**src/rtl/spart_baud_ctrl.sv**
```systemverilog
// spart_baud_ctrl: sequences divisor reloads into the SPART baud generator.
// A configuration request selects one of four baud divisors. The request is
// serviced once both transmitter and receiver are between frames. The two
// divisor bytes are then strobed into the generator, low byte first.
// Optional feature: define SPART_BAUD_CPU_EN to compile in the direct
// processor divisor-write path (cpu_wr / cpu_addr / cpu_data, cpu_stall).
module spart_baud_ctrl (
   input  logic       clk,
   input  logic       rst,
   input  logic [1:0] br_cfg,
   input  logic       cfg_req,
   input  logic       tx_busy,
   input  logic       rx_busy,
   input  logic       brg_ready,
   input  logic       cpu_wr,
   input  logic [1:0] cpu_addr,
   input  logic [7:0] cpu_data,
   output logic [7:0] brg_data,
   output logic       brg_load_low,
   output logic       brg_load_high,
   output logic       cfg_busy,
   output logic       cfg_done,
   output logic [1:0] cur_baud,
   output logic       cpu_stall
);

   typedef enum logic [2:0] {
      IDLE,
      WAIT_IDLE,
      LOAD_LO,
      LOAD_HI,
      WAIT_RDY,
      DONE
   } state_t;

   state_t      state;
   logic        pending;
   logic [1:0]  pend_sel;   // selection of the single request held pending
   logic [1:0]  sel_q;      // selection of the sequence in flight
   logic [15:0] div_sel;
   logic        cpu_grant;
   logic        cpu_lo;
   logic        cpu_hi;

`ifdef SPART_BAUD_CPU_EN
   logic cpu_hit;
   // Only addresses 10/11 target the divisor; 00/01 are ignored entirely.
   assign cpu_hit   = cpu_wr & cpu_addr[1];
   assign cpu_grant = cpu_hit & (state == IDLE);
   assign cpu_lo    = cpu_grant & ~cpu_addr[0];
   assign cpu_hi    = cpu_grant &  cpu_addr[0];
   // Outside IDLE the FSM owns the strobes, so the CPU must hold its write.
   assign cpu_stall = cpu_hit & (state != IDLE);
`else
   logic unused_cpu;
   assign unused_cpu = ^{cpu_wr, cpu_addr};
   assign cpu_grant  = 1'b0;
   assign cpu_lo     = 1'b0;
   assign cpu_hi     = 1'b0;
   assign cpu_stall  = 1'b0;
`endif

   // Divisor lookup for the selection currently being loaded.
   always_comb begin
      case (sel_q)
         2'b00:   div_sel = 16'h0516;
         2'b01:   div_sel = 16'h028B;
         2'b10:   div_sel = 16'h0145;
         default: div_sel = 16'h00A3;
      endcase
   end

   // Strobes and data bus decoded from state, or from a granted CPU write in IDLE.
   always_comb begin
      brg_load_low  = (state == LOAD_LO) | cpu_lo;
      brg_load_high = (state == LOAD_HI) | cpu_hi;
      if (state == LOAD_LO)
         brg_data = div_sel[7:0];
      else if (state == LOAD_HI)
         brg_data = div_sel[15:8];
      else if (cpu_grant)
         brg_data = cpu_data;
      else
         brg_data = 8'h00;
   end

   assign cfg_busy = (state != IDLE) | pending;
   assign cfg_done = (state == DONE);

   // Reload sequencer with a one-deep pending-request latch.
   always_ff @(posedge clk) begin
      if (rst) begin
         state    <= IDLE;
         pending  <= 1'b0;
         pend_sel <= 2'b01;
         sel_q    <= 2'b01;
         cur_baud <= 2'b01;
      end else begin
         case (state)
            IDLE: begin
               if (cpu_grant) begin
                  // CPU write owns this cycle; keep any request for the next one.
                  if (cfg_req) begin
                     pending  <= 1'b1;
                     pend_sel <= br_cfg;
                  end
               end else if (cfg_req || pending) begin
                  sel_q   <= cfg_req ? br_cfg : pend_sel;
                  pending <= 1'b0;
                  state   <= WAIT_IDLE;
               end
            end
            WAIT_IDLE: if (!tx_busy && !rx_busy) state <= LOAD_LO;
            LOAD_LO:   state <= LOAD_HI;
            LOAD_HI:   state <= WAIT_RDY;
            WAIT_RDY:  if (brg_ready) state <= DONE;
            DONE: begin
               cur_baud <= sel_q;
               state    <= IDLE;
            end
            default:   state <= IDLE;
         endcase
         // Requests arriving mid-sequence are held; the latest one wins.
         if (state != IDLE && cfg_req) begin
            pending  <= 1'b1;
            pend_sel <= br_cfg;
         end
      end
   end

endmodule

```
**config.mk**
```make
export PLATFORM = ihp-sg13g2
export DESIGN_NAME = spart_baud_ctrl
export DESIGN_NICKNAME = d
export VERILOG_FILES = /design/src/rtl/spart_baud_ctrl.sv
export SDC_FILE = /design/constraint.sdc
export NUM_CORES = 1
export LEC_CHECK = 0
export ABC_AREA = 1
export BUFFER_PORTS_ARGS = -buffer_cell sg13g2_buf_2
export CAP_MARGIN = 20
export CORE_AREA = 35 35 98 101
export CTS_BUF_LIST = sg13g2_buf_4 sg13g2_buf_8
export CTS_CLUSTER_SIZE = 7
export DETAILED_ROUTE_END_ITERATION = 6
export DIE_AREA = 0 0 133 136
export GPL_ROUTABILITY_DRIVEN = 0
export PLACE_DENSITY_LB_ADDON = 0.05
export RECOVER_POWER = 100
export SLEW_MARGIN = 25
export SYNTH_ARGS = -nofsm -noshare
export SYNTH_HDL_FRONTEND = slang
export SYNTH_SLANG_ARGS = --single-unit
```
**constraint.sdc**
```tcl
create_clock -name clk -period 0.8 [get_ports clk]
set_input_delay 0.08 -clock clk [delete_from_list [all_inputs] [get_ports clk]]
set_output_delay 0.08 -clock clk [all_outputs]
set_load 0.005 [all_outputs]
```
[Word-level counts from Yosys, hierarchy flattened]
Cells that the tools add are included.
W data, S select, Z words.
Cells by class
  reductions and logical operators: 13
  equal/unequal tests: 10
  bitwise logic cells: 1
  mux-type cells: 12
Operators with widths (number)
  $pmux W11 S3: 1
  $mux W8: 2
  $pmux W3 S5: 1
  $mux W3: 3
  $eq A3 B2 Y1 const B: 2
  $eq A3 B3 Y1 const B: 2
  $ne A2 B2 Y1 const B: 3
  $mux W2: 2
  $reduce_and A2 Y1: 2
  $reduce_bool A2 Y1: 2
  $eq A3 B1 Y1 const B: 1
  $logic_not A3 Y1: 1
  $mux W1: 3
  $reduce_and A3 Y1: 1
  $reduce_bool A3 Y1: 1
  $eq A2 B1 Y1 const B: 1
  $eq A2 B2 Y1 const B: 1
  $logic_and A1 B1 Y1: 2
  $logic_not A1 Y1: 2
  $logic_not A2 Y1: 1
  $logic_or A1 B1 Y1: 1
  $or A1 B1 Y1: 1
Storage, ports and cells
  register bits: 10
  input bits: 19

[Depth between registers and ports, before layout]
Gate-level depths: netlist (run 1).
  depth in word-level cells: 4
  mapped depth: 6
  mapped depth without buffers: 6

[Worst setup path after synthesis (run 1)]
No wires, ideal clock.
  path type: reg-to-reg
  from: register state[2]
  to: register state[1]
  clock period less this slack: 749 ps
  setup time: 127 ps
  setup slack: 51 ps
  arrival time: 622 ps
  stages on the path, launching flop included: 5
  cells stage by stage: dfrbpq_1 buf_16 nor3_2 nor2_1 nor3_2
RTL lines
  start: declaration: line 36  | state_t state;
  start signal: assignment: line 93  | state <= IDLE;
  start signal: assignment: line 110  | state <= WAIT_IDLE;
  start signal: assignment: line 113  | WAIT_IDLE: if (!tx_busy && !rx_busy) state <= LOAD_LO;
  $eq A3 B2 Y1
  named net brg_load_low: line 19  | output logic brg_load_low,
  $pmux W3 S5: line 99  | case (state)
The timed path passes the listed nets, and every way through them passes these cells.
A chain may end at the register's enable or synchronous reset.

[Final worst setup path (run 1)]
  from: register state[2]
  to: output cfg_busy
Between the ends
  longest elaborated chain between the ends: 2
Ends and longest elaborated chain
  $reduce_bool A3 Y1: line 87  | assign cfg_busy = (state != IDLE) | pending;
  $or A1 B1 Y1: line 87
  end: declaration: line 21  | output logic cfg_busy,
No other way between the ends.

==> results of run 1 <==
==> layout by cell type, fill, tap and decap left out <==
cell type / count
dfrbpq_2: 4
and2_1: 1
buf_2: 26
buf_8: 2
nand2_2: 7
nand3_1: 4
nand2_1: 6
buf_4: 3
nor2b_1: 2
inv_2: 3
nor2_2: 7
buf_1: 27
inv_1: 8
tiehi: 10
nor3_2: 3
tielo: 1
o21ai_1: 7
nor3_1: 5
nor2_1: 8
nand2b_1: 1
inv_4: 1
dfrbpq_1: 6
a21oi_2: 2
a21oi_1: 6
nor2b_2: 1
==> cells by family after synthesis <==
kind of cell           after synthesis
AO/OA/AOI/OAI                       15
buffers and inverters               15
flip-flops                          10
other                                2
AND/OR/NAND/NOR                     45
==> registers in the layout, indices dropped and copies added (netlist names) <==
signal / cells
cur_baud: 2
pend_sel: 2
pending: 1
sel_q: 2
state: 3
==> timing repair <==
action,CTS,global route
cloned,0,0
resized for setup,12,17
setup buffers,18,4
pin swaps,2,5
endpoints found under the setup margin,16,21
hold endpoints to repair,0,0
==> power by group through the flow <==
stage / combinational (mW) / clock, mW / sequential (mW)
after CTS: 0.353 / 0.267 / 0.754
after floorplan: 0.173 / 0 / 0.763
after global routing: 0.434 / 0.286 / 0.759
final: 0.385 / 0.257 / 0.755
after detailed placement: 0.297 / 0 / 0.767
after global placement: 0.294 / 0 / 0.767
==> area by class of cell <==
| class | count | share of cell area, % |
|---|---|---|
| inverters | 12 | 4.34 |
| multi-input cells | 60 | 33.1 |
| flip-flops and latches | 10 | 28.3 |
| clock buffers | 3 | 2.48 |
| repair buffers | 55 | 27.3 |
| tie cells | 11 | 4.55 |
==> worst paths after layout <==
check	start	end	slack, ns	cells after the start
worst min-delay path	rst	state[2]	0.07	2
worst max register to register	state[2]	cur_baud[1]	-0.10	8
worst max-delay path	state[2]	cfg_busy	-0.13	6
worst min register to register	cur_baud[0]	cur_baud[0]	0.30	2
==> per-stage QoR <==
stage          utilization [%]  cells  hold WS [ns]
6_report                  46.2    151        0.0653
5_1_grt                   46.2    151        0.0667
4_1_cts                   44.1    149        0.0751
3_5_place_dp              38.9    130         0.259
3_3_place_gp              38.9    130         0.260
2_1_floorplan                -     96         0.194
==> routing by layer <==
| metal | routed length, µm | GRT usage [%] |
|---|---|---|
| Metal5 | 0 | 0 |
| Metal4 | 23 | 0 |
| Metal2 | 1370 | 5.07 |
| Metal3 | 1530 | 4.22 |
==> worst reg2reg max path, delay by kind of cell (launching register included) <==
family	cells	stage delay, ns
buffers and inverters	5	0.38
DFF	1	0.21
and+or+nand+nor	3	0.19
==> flow_summary.json, run 1 <==
{
  "max_freq_mhz": 1080,
  "ys_types": 19,
  "placement.io_buffers": 21,
  "power_switching_mw": 0.346,
  "ys.flop_type": "dfrbpq_1",
  "slew_violations": 0,
  "dieArea_um2": 18100,
  "worst_slew_pin_slew_ns": 0.144,
  "power.internal_mw": 1.05,
  "outcome": "finished, violations left",
  "cts_tree": "done",
  "cts_hold_buf": 0,
  "fin_area_um2": 1760,
  "muxShareOfSynthArea_pct": 0,
  "rsz0062_at_grt": "yes",
  "p_leak_nw": 133,
  "grt_pass1_vias": 745,
  "synth.area.top_cells": "dfrbpq_1 (42%), nor2_1 (8.1%), nand2_1 (6.9%), a21oi_1 (6.2%), o21ai_1 (5.5%)",
  "hold_viol_final": 0,
  "synth_comb_area_leader": "simple AND/OR/NAND/NOR gates",
  "ys_seq_area_share_pct": 42.1,
  "numCtsBuffers": 3,
  "critPathSlowestCell": "dfrbpq_2",
  "grt-ovfl-total": 0,
  "cts_max_level": 1,
  "synth_top_area_share_pct": 42.1,
  "seq_area_um2": 497,
  "area_delta_synth_final_pct": 50.8,
  "finalClockSkew_ns": 0.00293,
  "die_h_um": 136,
  "dp.final_hpwl_um": 2330,
  "nets": 172,
  "postSynthAreaPerCell_um2": 13.4,
  "synthCells": 87,
  "ios": 34,
  "initial_core_util_pct": 30.6,
  "path_cells": "buf_2 > buf_2 > nor3_2 > buf_1 > nand2b_1 > buf_2",
  "first_pass_iters": 2,
  "grt_max_degree": 7,
  "core_area_um2": 3800,
  "grt_use_total_pct": 2.30,
  "synth_area_leader_cell": "dfrbpq_1",
  "rows": 16,
  "finalSetupViolCount": 20,
  "ys_ff_latch": 10,
  "slew_headroom_pct": 94.3,
  "grt_pass1_wl_um": 4560,
  "die_width_um": 133,
  "pre_cts_ws_ns": -0.0139,
  "tns_ns": -1.53,
  "cpPeakStageDelay_ns": 0.20,
  "pwr_density_cell_nw_per_um2": 796,
  "synth_warnings": 1,
  "drive_above_1_share_pct": 39.1,
  "detail-route-antenna-nets": 0,
  "vias_per_cell": 4.54,
  "vias": 685,
  "synth_most_common_cell": "nor2_1",
  "maxCapViolCount": 0,
  "critical_path_arrival_ns": 0.85,
  "path_class": "reg -> out",
  "clockBufferDepth": 2,
  "clk_pin_slew_ns": 0.04,
  "cp.required_ns": 0.72,
  "synthXorXnorAreaFrac_pct": 0,
  "p_sw_share_pct": 24.7,
  "p_clk_share_pct": 18.4,
  "drv_fanout": 0,
  "n_fill_cell": 266,
  "cts.sinks": 10,
  "failed_checks": "negative setup slack",
  "peakVddDrop_v": 0.00416,
  "worst_slack_ns": -0.128,
  "cpMostUsedCell": "buf_2",
  "fin_crit_sh_pct": 116,
  "path_buf_inv": 4,
  "diodes": 0,
  "start_kind": "flop",
  "drt-total-wl_um": 2920,
  "drtIter0Drc": 51,
  "cts-root-buf": "buf_4",
  "worstHoldPathType": "in -> reg",
  "finalPower_mw": 1.40,
  "place_area_um2": 1480,
  "combPwrFrac_pct": 27.6,
  "tap_cells": 0,
  "synth-compound-area-share_pct": 11.7,
  "synthTopCellsByCount": "nor2_1 (13), inv_1 (11), nand2_1 (11)",
  "fin_crit_ns": 0.928,
  "synth-simple-area-share_pct": 33.8,
  "end_kind": "primary output",
  "power_frac_seq_pct": 54.0,
  "critPathMaxFanout": 4,
  "drc": 0,
  "wl_per_cell_um": 19.4,
  "path_delay_family": "buffers and inverters",
  "netlist_area_um2": 1160,
  "clk_latency_ns": 0.17,
  "multi_input_area_um2": 581,
  "antenna_found_initial": 0
}
Power figures use the tool's default switching activity.
==> run 2: changes to the inputs <==
--- a/config.mk
+++ b/config.mk
@@ -9,14 +9,14 @@
 export BUFFER_PORTS_ARGS = -buffer_cell sg13g2_buf_2
 export CAP_MARGIN = 20
 export CORE_AREA = 35 35 98 101
-export CTS_BUF_LIST = sg13g2_buf_4 sg13g2_buf_8
+export CTS_BUF_LIST = sg13g2_buf_8
 export CTS_CLUSTER_SIZE = 7
 export DETAILED_ROUTE_END_ITERATION = 6
 export DIE_AREA = 0 0 133 136
 export GPL_ROUTABILITY_DRIVEN = 0
 export PLACE_DENSITY_LB_ADDON = 0.05
 export RECOVER_POWER = 100
-export SLEW_MARGIN = 25
+export SLEW_MARGIN = 15
 export SYNTH_ARGS = -nofsm -noshare
 export SYNTH_HDL_FRONTEND = slang
 export SYNTH_SLANG_ARGS = --single-unit
==> flow_summary.json, run 2 (same netlist as run 1, synthesis figures left out) <==
{
  "outcome": "finished, violations left",
  "failed_checks": "negative setup slack",
  "drt-total-wl_um": 2840,
  "cts_max_level": 1,
  "critical_path_arrival_ns": 0.79,
  "combPwrFrac_pct": 22.6,
  "r2r_start": "state[2]",
  "nets": 164,
  "drtIter0Drc": 32,
  "grt_use_total_pct": 2.26,
  "grt-ovfl-total": 0,
  "power_switching_mw": 0.347,
  "n_fill_cell": 271,
  "pwr_density_cell_nw_per_um2": 897,
  "area_delta_synth_final_pct": 44.2,
  "peakVddDrop_v": 0.00697,
  "cp.required_ns": 0.72,
  "worst_slew_pin_slew_ns": 0.144,
  "cts_tree": "done",
  "drc": 0,
  "numCtsBuffers": 3,
  "grt_pass1_wl_um": 4490,
  "drv_fanout": 0,
  "die_width_um": 133,
  "grt_pass1_vias": 711,
  "rsz0062_at_grt": "yes",
  "dieArea_um2": 18100,
  "fin_crit_ns": 0.871,
  "ios": 34,
  "pre_cts_ws_ns": -0.0139,
  "worstHoldPathType": "in -> reg",
  "end_kind": "primary output",
  "tap_cells": 0,
  "cp-startpoint": "state[2]",
  "fin_crit_sh_pct": 109,
  "p_clk_share_pct": 27.1,
  "antenna_found_initial": 0,
  "final_cell_mix": "buf_2 (24), buf_1 (23), inv_1 (11)",
  "rows": 16,
  "largest-register": "state",
  "clk_pin_slew_ns": 0.03,
  "placement.io_buffers": 21,
  "p_sw_share_pct": 23.0,
  "utilization_pct": 44.2,
  "worst_slack_ns": -0.0706,
  "wl_per_cell_um": 19.9,
  "die_h_um": 136,
  "fin_area_um2": 1680,
  "max_freq_mhz": 1150,
  "detail-route-antenna-nets": 0,
  "grt_max_degree": 7,
  "rr_worst_depth": 7,
  "regToRegEndpoint": "state[0]",
  "path_cells": "nor3_2 > buf_2 > a21oi_1 > o21ai_1 > buf_2",
  "power_frac_seq_pct": 50.3,
  "finalClockSkew_ns": 0.00212,
  "clockBufferDepth": 2,
  "critPathMaxFanout": 6,
  "place_area_um2": 1480,
  "maxCapViolCount": 0,
  "drive_above_1_share_pct": 35.0,
  "cts.sinks": 10,
  "initial_core_util_pct": 30.6,
  "power.internal_mw": 1.16,
  "p_leak_nw": 136,
  "start_kind": "flop",
  "layout_commonest_cell": "buf_2",
  "largest_reg_flops": 3,
  "slew_violations": 0,
  "cpMostUsedCell": "buf_2",
  "reg2reg_slack_ns": -0.01,
  "endpoint": "brg_data[1]",
  "vias_per_cell": 4.59,
  "vias": 657,
  "hold_viol_final": 0,
  "first_pass_iters": 4,
  "critPathSlowestCell": "dfrbpq_2",
  "dp.final_hpwl_um": 2330,
  "path_class": "reg -> out",
  "finalSetupViolCount": 12,
  "cts-root-buf": "buf_8",
  "cpPeakStageDelay_ns": 0.21,
  "diodes": 0,
  "clk_latency_ns": 0.12,
  "core_area_um2": 3800,
  "slew_headroom_pct": 94.2
}
run 2: cell count changes in the layout (fill, tap and decap cells not counted), moves of 2 or more:
cell,change
nand2_1,+2
nand2_2,-2
inv_1,+3
inv_2,-3
buf_2,-2
buf_4,-3
buf_1,-4
run 2: what timing repair did:
| action | in CTS | in global routing |
|---|---|---|
| hold buffers | 0 | 0 |
| setup endpoints to repair | 13 | 21 |
| resized for setup | 10 | 9 |
| pin swaps | 2 | 1 |
| setup buffers | 12 | 3 |
run 2: worst min-delay path by stage:
stage                   to  slack, ns  depth (start not counted)  startpoint
6_report          state[2]       0.12                          2         rst
4_1_cts           state[2]       0.12                          2         rst
2_1_floorplan  pend_sel[1]       0.19                          2   br_cfg[1]
5_1_grt           state[2]       0.12                          2         rst
3_3_place_gp      state[2]       0.26                          2         rst
3_5_place_dp      state[2]       0.26                          2         rst
run 2: per-layer routing:
metal,routed length (µm),vias up,track usage [%]
Metal4,10,0,0
Metal3,1520,4,4.18
Metal5,0,-,0
Metal2,1320,268,4.94
Metal1,-,385,-
run 2: power groups by stage:
stage	combinational [mW]	sequential, mW	clock [mW]
after detailed placement	0.297	0.767	0
after global placement	0.294	0.767	0
after CTS	0.339	0.758	0.421
final	0.340	0.758	0.409
after floorplan	0.173	0.763	0
after global routing	0.387	0.763	0.438
run 2: critical path, delay by kind of cell (launching register included):
| family | cells | cell delay [ns] |
|---|---|---|
| buffers and inverters | 2 | 0.21 |
| and+or+nand+nor | 1 | 0.10 |
| AOI/OAI and AO/OA | 2 | 0.15 |
| DFF | 1 | 0.21 |
run 2: cell type report:
class	count	area (µm²)	share of cell area, %
clock buffer	3	70.8	4.21
tie	11	79.8	4.75
inverter	12	70.8	4.21
sequential	10	495	29.5
multi-input combinational	60	579	34.4
timing repair buffer	47	385	22.9
run 2: per-stage QoR:
stage | setup TNS (ns) | cells | hold WS (ns) | power (mW)
final | -0.440 | 143 | 0.116 | 1.51
after global routing | -1.52 | 143 | 0.121 | 1.59
after CTS | -0.618 | 144 | 0.123 | 1.52
after detailed placement | -0.0263 | 130 | 0.259 | 1.06
after global placement | -0.000122 | 130 | 0.260 | 1.06
after floorplan | 0 | 96 | 0.194 | 0.936
==> run 3: changes to the inputs <==
--- a/config.mk
+++ b/config.mk
@@ -5,7 +5,6 @@
 export SDC_FILE = /design/constraint.sdc
 export NUM_CORES = 1
 export LEC_CHECK = 0
-export ABC_AREA = 1
 export BUFFER_PORTS_ARGS = -buffer_cell sg13g2_buf_2
 export CAP_MARGIN = 20
 export CORE_AREA = 35 35 98 101
==> flow_summary.json, run 3 <==
{
  "slew_headroom_pct": 92.0,
  "detail-route-antenna-nets": 0,
  "dieArea_um2": 18100,
  "numCtsBuffers": 3,
  "ys.flop_type": "dfrbpq_1",
  "first_pass_iters": 2,
  "dp.final_hpwl_um": 2380,
  "netlist_area_um2": 1210,
  "reg2reg_slack_ns": -0.02,
  "power_frac_seq_pct": 51.7,
  "power_switching_mw": 0.290,
  "ys_types": 24,
  "vias": 646,
  "clk_pin_slew_ns": 0.03,
  "whs_ns": 0.114,
  "synth_area_leader_cell": "dfrbpq_1",
  "grt_max_degree": 9,
  "die_width_um": 133,
  "area_delta_synth_final_pct": 44.1,
  "max_freq_mhz": 1190,
  "cts-root-buf": "buf_8",
  "cts.sinks": 10,
  "fin_crit_ns": 0.838,
  "whs_endpoint": "cur_baud[1]",
  "grt_use_total_pct": 2.29,
  "tap_cells": 0,
  "initial_core_util_pct": 31.8,
  "nets": 152,
  "grt_pass1_vias": 701,
  "worstHoldPathType": "in -> reg",
  "cts_tree": "done",
  "antenna_found_initial": 0,
  "grt-ovfl-total": 0,
  "rsz0062_at_grt": "yes",
  "hold_viol_final": 0,
  "maxCapViolCount": 0,
  "postSynthAreaPerCell_um2": 15.1,
  "p_clk_share_pct": 28.7,
  "drv_fanout": 0,
  "diodes": 0,
  "synth_warnings": 1,
  "drc": 0,
  "largest_reg_flops": 3,
  "r2r_start": "state[2]",
  "p_sw_share_pct": 20.4,
  "rr_worst_depth": 4,
  "slew_violations": 0,
  "whs_path_depth": 2,
  "dp.cells": 120,
  "finalSetupViolCount": 12,
  "end_kind": "primary output",
  "placement.io_buffers": 21,
  "outcome": "finished, violations left",
  "cp.required_ns": 0.72,
  "path_class": "reg -> out",
  "min_from": "rst",
  "failed_checks": "negative setup slack",
  "grt_pass1_wl_um": 4460,
  "clockBufferDepth": 2,
  "cts_max_level": 1,
  "synth.area.top_cells": "dfrbpq_1 (40%), buf_8 (5.8%), a21oi_1 (5.2%), mux2_1 (4.5%), nor2_1 (4.2%)",
  "peakVddDrop_v": 0.00633,
  "worst_slew_pin_slew_ns": 0.200,
  "layout_commonest_cell": "buf_2",
  "largest-register": "state",
  "combPwrFrac_pct": 19.6,
  "rows": 16,
  "ys_seq_area_share_pct": 40.5,
  "drive_above_1_share_pct": 34.4,
  "synthCells": 80,
  "stdcell_count": 131,
  "drtIter0Drc": 16,
  "vias_per_cell": 4.93,
  "wl_per_cell_um": 23.3,
  "critPathMaxFanout": 4,
  "synth_top_area_share_pct": 40.5,
  "critical_path_arrival_ns": 0.76,
  "final_cell_mix": "buf_2 (21), buf_1 (20), tiehi (10)",
  "ios": 34,
  "pwr_density_cell_nw_per_um2": 814,
  "p_leak_nw": 135,
  "synth_most_common_cell": "dfrbpq_1",
  "worst_slack_ns": -0.0376,
  "regToRegEndpoint": "sel_q[0]",
  "drt-total-wl_um": 3050,
  "finalClockSkew_ns": 0.000688,
  "die_h_um": 136,
  "start_kind": "flop",
  "ys_ff_latch": 10,
  "clk_latency_ns": 0.12,
  "pre_cts_ws_ns": -0.0187,
  "core_area_um2": 3800,
  "power.internal_mw": 1.13,
  "fin_crit_sh_pct": 105,
  "synthTopCellsByCount": "dfrbpq_1 (10), a21oi_1 (7), nor2_1 (7)"
}
-- run 3: layout make-up --
type / count / area [µm²]
Tie cell: 11 / 79.8
Inverter: 4 / 21.8
Fill cell: 254 / 2060
Multi-Input combinational cell: 58 / 653
Timing Repair Buffer: 45 / 421
Clock buffer: 3 / 70.8
Sequential cell: 10 / 497
-- run 3: through the flow --
step | total power [mW] | instance area, µm² | util (%) | TNS [ns]
floorplan | 0.880 | 1280 | - | 0
global placement | 0.949 | 1490 | 39.2 | -0.0252
detailed placement | 0.952 | 1490 | 39.2 | -0.0488
CTS | 1.41 | 1710 | 44.8 | -0.553
global route | 1.47 | 1740 | 45.8 | -1.09
finish | 1.42 | 1740 | 45.8 | -0.254
-- run 3: worst max path at each step --
stage	startpoint	end	slack (ns)	cells past startpoint
after floorplan	state[1]	sel_q[0]	0.01	4
after global placement	state[2]	sel_q[0]	-0.01	3
after detailed placement	state[2]	sel_q[0]	-0.02	3
after CTS	state[1]	brg_load_low	-0.07	5
after global routing	sel_q[1]	brg_data[6]	-0.11	3
final	state[2]	brg_data[6]	-0.04	4
-- run 3: routing by layer --
metal	track usage (%)	vias up	routed length [µm]	share of wire, %
Metal1	-	373	-	-
Metal2	5.12	273	1600	53
Metal3	4.12	0	1450	47
Metal4	0	0	0	0
Metal5	0	-	0	0
-- run 3: power by group through the flow --
stage          combinational [mW]  clock, mW  sequential [mW]
3_5_place_dp                0.220          0            0.731
3_3_place_gp                0.219          0            0.729
2_1_floorplan               0.160          0            0.720
6_report                    0.279      0.407            0.734
4_1_cts                     0.259      0.419            0.732
5_1_grt                     0.306      0.430            0.738
-- run 3: cells by family after synthesis --
logic type	share of synthesized area, %
simple gates	31.3
compound gates	13.0
flops	40.5
buf+inv	9.45
mux	4.50
other cells	1.20
-- run 3: timing repair --
item	in CTS	in global routing
hold buffers	0	0
endpoints found under the setup margin	15	19
setup buffers	8	1
resized for setup	18	6
pin swaps	7	5
-- run 3: worst max-delay path, stage by stage, from the launching register on --
cell and delay (ns):
dfrbpq_2 0.19, nand2b_2 0.14, buf_8 0.10, nor4_2 0.09, buf_2 0.11
